--- src/rtl/eca_column_streamer.sv ---
// Elementary cellular automaton row stepped once per cycle; the TAP column is
// packed into OUT_W-bit words and streamed out under valid/ready flow control.
module eca_column_streamer #(
  parameter int N     = 128,
  parameter int OUT_W = 32,
  parameter int CNT_W = 16,
  parameter int TAP   = N / 2,
  parameter int WRAP  = 1
) (
  input  logic             clk,
  input  logic             rst,
  input  logic             start,
  input  logic             abort,
  input  logic [N-1:0]     seed,
  input  logic [7:0]       rule,
  input  logic [CNT_W-1:0] warmup,
  input  logic [CNT_W-1:0] words,
  output logic             busy,
  output logic             done,
  output logic             out_valid,
  input  logic             out_ready,
  output logic [OUT_W-1:0] out_data,
  output logic [N-1:0]     state_row
);

  localparam int BCNT_W = (OUT_W > 1) ? $clog2(OUT_W) : 1;

  typedef enum logic [1:0] {IDLE, WARM, RUN, DRAIN} state_t;

  state_t            state;
  logic [7:0]        rule_q;
  logic [CNT_W-1:0]  warm_left;
  logic [CNT_W-1:0]  words_left;
  logic [BCNT_W-1:0] bcnt;
  logic [OUT_W-2:0]  acc;
  logic [N-1:0]      row;
  logic [N-1:0]      row_nxt;
  logic [N+1:0]      ext;
  logic [OUT_W-1:0]  word_nxt;
  logic              last_bit;
  logic              stall;
  logic              accept;

  // Row padded with its two out-of-range neighbours so every cell sees {left, centre, right}.
  always_comb begin
    // NOTE: every always_comb output gets a default first so no path can infer a latch.
    row_nxt = '0;
    ext = {(WRAP != 0) ? row[0] : 1'b0, row, (WRAP != 0) ? row[N-1] : 1'b0};
    for (int i = 0; i < N; i++) begin
      row_nxt[i] = rule_q[ext[i +: 3]];
    end
  end

  // Earlier column bits sit in acc with the earliest at the LSB; the live tap bit completes the word.
  assign word_nxt  = {row[TAP], acc};
  assign last_bit  = (bcnt == BCNT_W'(OUT_W - 1));
  assign stall     = out_valid & ~out_ready & last_bit;
  assign accept    = out_valid & out_ready;
  assign busy      = (state != IDLE);
  assign state_row = row;

  always_ff @(posedge clk or posedge rst) begin
    if (rst) begin
      state      <= IDLE;
      rule_q     <= '0;
      warm_left  <= '0;
      words_left <= '0;
      bcnt       <= '0;
      acc        <= '0;
      row        <= '0;
      out_data   <= '0;
      out_valid  <= 1'b0;
      done       <= 1'b0;
    end else begin
      // NOTE: sequential state uses non-blocking assignments so every register samples pre-edge values.
      done <= 1'b0;
      if (abort) begin
        state     <= IDLE;
        out_valid <= 1'b0;
      end else begin
        case (state)
          IDLE: begin
            if (start) begin
              row        <= seed;
              rule_q     <= rule;
              warm_left  <= warmup;
              words_left <= words;
              bcnt       <= '0;
              if (words == '0) begin
                done <= 1'b1;
              end else if (warmup == '0) begin
                state <= RUN;
              end else begin
                state <= WARM;
              end
            end
          end
          WARM: begin
            row       <= row_nxt;
            warm_left <= warm_left - CNT_W'(1);
            if (warm_left == CNT_W'(1)) state <= RUN;
          end
          RUN: begin
            if (accept) out_valid <= 1'b0;
            if (!stall) begin
              row <= row_nxt;
              acc <= word_nxt[OUT_W-1:1];
              if (last_bit) begin
                out_data   <= word_nxt;
                out_valid  <= 1'b1;
                bcnt       <= '0;
                words_left <= words_left - CNT_W'(1);
                if (words_left == CNT_W'(1)) state <= DRAIN;
              end else begin
                bcnt <= bcnt + BCNT_W'(1);
              end
            end
          end
          DRAIN: begin
            if (accept) begin
              out_valid <= 1'b0;
              done      <= 1'b1;
              state     <= IDLE;
            end
          end
          default: state <= IDLE;
        endcase
      end
    end
  end

endmodule

--- config.mk ---
export PLATFORM = asap7
export DESIGN_NAME = eca_column_streamer
export DESIGN_NICKNAME = d
export VERILOG_FILES = /design/src/rtl/eca_column_streamer.sv
export SDC_FILE = /design/constraint.sdc
export NUM_CORES = 1
export LEC_CHECK = 0
export ABC_CLOCK_PERIOD_IN_PS = 890
export BUFFER_PORTS_ARGS = -buffer_cell BUFx2_ASAP7_75t_R
export CORE_MARGIN = 0.75
export CORE_UTILIZATION = 60
export CORNER = BC
export CTS_CLUSTER_SIZE = 20
export DETAILED_ROUTE_END_ITERATION = 8
export GPL_ROUTABILITY_DRIVEN = 0
export PLACE_DENSITY = 0.83
export SETUP_SLACK_MARGIN = 2.0
export SLEW_MARGIN = 40
export SYNTH_ARGS = -nofsm -noshare
export SYNTH_HDL_FRONTEND = slang
export SYNTH_SLANG_ARGS = --single-unit
--- constraint.sdc ---
# times in ps, capacitances in fF
create_clock -name clk -period 890 [get_ports clk]
set_input_delay 44.5 -clock clk [delete_from_list [all_inputs] [get_ports clk]]
set_output_delay 44.5 -clock clk [all_outputs]
set_load 0.5 [all_outputs]
Word level (Yosys, flattened, before mapping)
Index checks and enable logic that the tools add are counted.

cells by class
  $add $sub $neg = 3
  reductions and logical operators = 16
  bitwise operators = 6
  muxes and demuxes = 289
  eq/ne operators = 16
  $lt $le $gt $ge = 128

operators by type and width
  operator                                                                       count
  3-bit by 4-bit less-than comparator with 1-bit output (second input constant)  128
  1-bit binary-select mux with 3-bit select                                      128
  128-bit case mux with 3 select lines                                           1
  128-bit 2-to-1 mux                                                             2
  1-bit 2-to-1 mux                                                               136
  16-bit 2-to-1 mux                                                              4
  16-bit case mux with 2 select lines                                            2
  16-bit by 1-bit == test with 1-bit output (second input constant)              2
  16-bit logical NOT                                                             2
  16-bit by 1-bit subtractor with 16-bit output (second input constant)          2
  3-bit inequality test (second input constant)                                  7
  2-bit 2-to-1 mux                                                               9
  5-bit 2-to-1 mux                                                               3
  4-bit AND reduction                                                            3
  5-bit case mux with 2 select lines                                             1
  3-bit AND reduction                                                            3
  2-bit case mux with 4 select lines                                             1
  7-bit AND reduction                                                            1
  2-bit inequality test (second input constant)                                  3
  2-bit nonzero test                                                             3
  3-bit nonzero test                                                             2
  5-bit by 1-bit adder with 5-bit output (second input constant)                 1
  5-bit == test (second input constant)                                          1
  5-bit AND reduction                                                            1
  6 further kinds                                                                12

word-level totals
  flip-flop bits (word level) = 240
  logic and storage cells = 468

Longest topological paths before layout
  depth after elaboration = 6
  depth in mapped cells = 9
  mapped depth without buffers = 5

Least setup slack after synthesis
No wires, ideal clock.

  path type = register to register
  from = register bcnt[0]
  to = register row[10], in the netlist state_row[10]
  stages on the path, launching flop included = 8
  buffers on the path = 3
  setup slack = 654.7 ps
  arrival time = 220.5 ps
  path through = DFFASRHQNx1 > OR5x1 > OR3x1 > BUFx3 > AOI21x1 > BUFx3 > BUFx4f > OA31x2

on the way
  word-level cells in the longest chain between the ends = 4

ends and longest elaborated chain
  element                                 line  text
  start, declared                         34    logic [BCNT_W-1:0] bcnt;
  start signal, assigned                  115   bcnt <= bcnt + BCNT_W'(1);
  5-bit == test                           56    assign last_bit = (bcnt == BCNT_W'(OUT_W - 1));
  1-bit bitwise AND                       57    assign stall = out_valid & ~out_ready & last_bit;
  2-bit inequality test (no source line)  --
  4-bit AND reduction (no source line)    --
  end signal, assigned                    99    row <= row_nxt;
  end signal, assigned                    106   row <= row_nxt;
  end, declared                           36    logic [N-1:0] row;

No other way between the ends.
A chain may end at the register's enable or synchronous reset.

Worst setup path in the final report
  from = register state[0]
  to = register row[85], in the netlist state_row[85]

on the way
  word-level cells in the longest chain between the ends = 3

ends and longest elaborated chain
  element                                                                              line  text
  start, declared                                                                      30    state_t state;
  start signal, assigned                                                               64    state <= IDLE;
  start signal, assigned                                                               78    state <= IDLE;
  start signal, assigned                                                               92    state <= RUN;
  2-bit == test, or another cell as far along                                          81    case (state)
  2-bit inequality test (no source line) / 3-bit nonzero test (equally long branches)  --
  4-bit AND reduction (no source line)                                                 --

Parallel ways exist; a longest one is shown, timed or not.

==> metrics.txt <==
status=complete, no violations; Synth top area share=0.2686; Worst Hold End=warm_left[14]; Synth Warn #=1; DR vias/cell=8.851; XOR/XNOR Fraction of Synth Area=0.002841; Routed WL=8601 um; vias in the first global route=25140; full die area=638.0 um2; Die Span Y=roughly 25 um; largest net degree at the start of global routing=130; Crit Path Max Fanout=53; HP Class=in -> reg; number of fill cells=2853; cells after synthesis=2782; Worst R2R Path Depth=7; mapped cell area=338.7 um2; fin nets=3283; Hold Fails Final Rpt=0; # rows=87; Crit Reg-Reg Endpoint=state_row[85]; PostCTS Resize Cnt=0; Seq cells post-synth=240; area growth from synthesis to layout=8.804%; simple-gate area share of the yosys netlist=0.3115; clock root cell=BUFx8; Post-CTS Hold Buffers=15; RSZ-0062 raised after global routing=false; area leader, netlist=DFFASRHQNx1; CORE AREA=556.9 um2; worst reg2reg path startpoint=state[0]; effective utilization at floorplan=0.6082; post-synthesis compound-gate area fraction=0.3220; area of the multi-input gates=215.6 um2; Critical Path Sink Type=flip-flop; TNS Setup=0 ps; Achievable Freq=2.395 GHz; worst endpoint required time=939 ps; # clock sinks=240; Distinct cells, synth=33; placed cell count=3240; Worst-path clk slew=between 10 and 15 ps; num ports=336; crit path kind=reg -> reg; pwr dens=11710 mW/mm2; Least-Margin Pin Slew=204.5 ps; Worst Hold Launch=warmup[14]; Worst-Skew Late Latency=approximately 68 ps; die extent in x=25.26 um; Final Core Density=0.6618; initial DRC count=950; GRT Residual Overflow=0; register area=90.98 um2; Routed WL per cell=2.613 um; share of layout cells above drive strength 1=0.4211; first-pass GRT wire length=13020 um; All-Layer GR Usage=0.1541; area share of fa/ha/maj cells after synthesis=0; Routed Antenna Nets=0; Final WS setup=between 400 and 500 ps; max-slew violations=0; Avg Inst Size Synth=0.1217 um2; minimum clock period=between 400 and 500 ps; Placement Setup Slack=465.0 ps; Worst Path Arrival=467 ps; Worst Skew=7.693 ps; Max VDD drop=about 3600 uV; Area contributors post-synth=DFFASRHQNx1, OA211x2, NAND2x1, OA31x2, OR3x1; Seq/Total Area, Yosys=0.2686; CTS tree=done; Post-Layout Cell Count=3292; CP startpoint kind=flip-flop; dominant synthesized flop cell=DFFASRHQNx1; post-CTS setup buffers=0; Period Utilization, post-route=0.4690; P_leak=215.8 nW; DRT Pass-1 Iters=4; Slew HR=0.3609; clock buffer count from CTS=16; clock buffer depth=3; dpl hpwl=5416 um; DR vias=29140; main combinational cell family by area after synthesis=compound AO/OA/AOI/OAI gates; max-cap viol count=0; DR DRC count=0; Hold Path Depth=3; count leader, synth=NAND2x1; Setup violations, final=0; r2r setup slk=~470 ps; Min Hold Slack=2.563 ps; Max H-tree Level=1; fraction of registers with async set or reset after synthesis=1.000; Buffers on Ports=335; commonest cells in the synthesized netlist=NAND2x1, OA211x2, BUFx2; ANT cells=0
-- per-stage QoR --
| step | area [um2] | power, mW |
|---|---|---|
| final | 368.5 | 4.316 |
| after global routing | 368.5 | 4.435 |
| after CTS | 366.4 | 4.265 |
| after detailed placement | 359.2 | 3.925 |
| after global placement | 356.9 | 3.855 |
| after floorplan | 349.1 | 3.600 |
-- cells by family after synthesis --
kind of cell    count (synthesis)
simple gates                 1195
compound gates                829
buf+inv                       511
flops                         240
xor+xnor                        6
other cells                     1
-- where the power goes --
part | internal, mW | switching (mW)
sequential | 0.629 | 0.489
combinational | 1.60 | 1.26
clock | 0.184 | 0.154
total | 2.42 | 1.90
-- worst max-delay path, cell delays in order, from the launching register on --
cell and delay (ps):
DFFASRHQNx1 79, INVx1 46, OA211x2 57, AOI21x1 54, BUFx6f 28, BUFx6f 31
BUFx16f 31, OA31x2 36
-- metal layers --
| layer | vias to the layer above | global-route usage | wire [um] |
|---|---|---|---|
| M7 | - | 0 | 0 |
| M6 | 0 | 0 | 0 |
| M5 | 2 | 0.03111 | 293 |
| M4 | 317 | 0.03966 | 1391 |
| M3 | 2874 | 0.3185 | 4266 |
| M2 | 15680 | 0.3612 | 2648 |
| M1 | 10270 | - | - |
-- final cells by class --
type                            count  area share
Clock buffer                       24     0.01610
Tie cell                          240     0.02849
Clock inverter                      2   0.0004352
Sequential cell                   240      0.2469
Multi-Input combinational cell   2030      0.5850
Tap cell                          174     0.01377
Inverter                          196     0.02370
Timing Repair Buffer              386     0.08566
-- sequential cells by signal, indices dropped and copies added, names as in the netlist --
signal      count
warm_left      16
words_left     16
bcnt            5
done            1
out_valid       1
state_row     128
state           2
rule_q          8
out_data       32
acc            31
-- cells in the final DEF (no fill, tap or decap), types with 38 or more instances in the layout --
| cell type | instances |
|---|---|
| DFFASRHQNx1 | 240 |
| INVx1 | 189 |
| AND2x2 | 204 |
| NAND2x1 | 522 |
| BUFx2 | 358 |
| AO21x1 | 38 |
| OR3x1 | 267 |
| AND3x1 | 146 |
| OA211x2 | 517 |
| AOI21x1 | 72 |
| TIEHIx1 | 240 |
| OA31x2 | 126 |
-- worst max-delay path by stage --
stage / slack, ps / from / depth (start not counted) / to
3_5_place_dp: 465 / state[0] / 5 / state_row[88]
4_1_cts: 461 / state[0] / 5 / state_row[87]
5_1_grt: 459 / state[0] / 8 / state_row[84]
6_report: 473 / state[0] / 7 / state_row[85]
2_1_floorplan: 389 / rst / 1 / acc[0]
3_3_place_gp: 465 / state[1] / 5 / out_data[26]
Power figures use the tool's default switching activity.
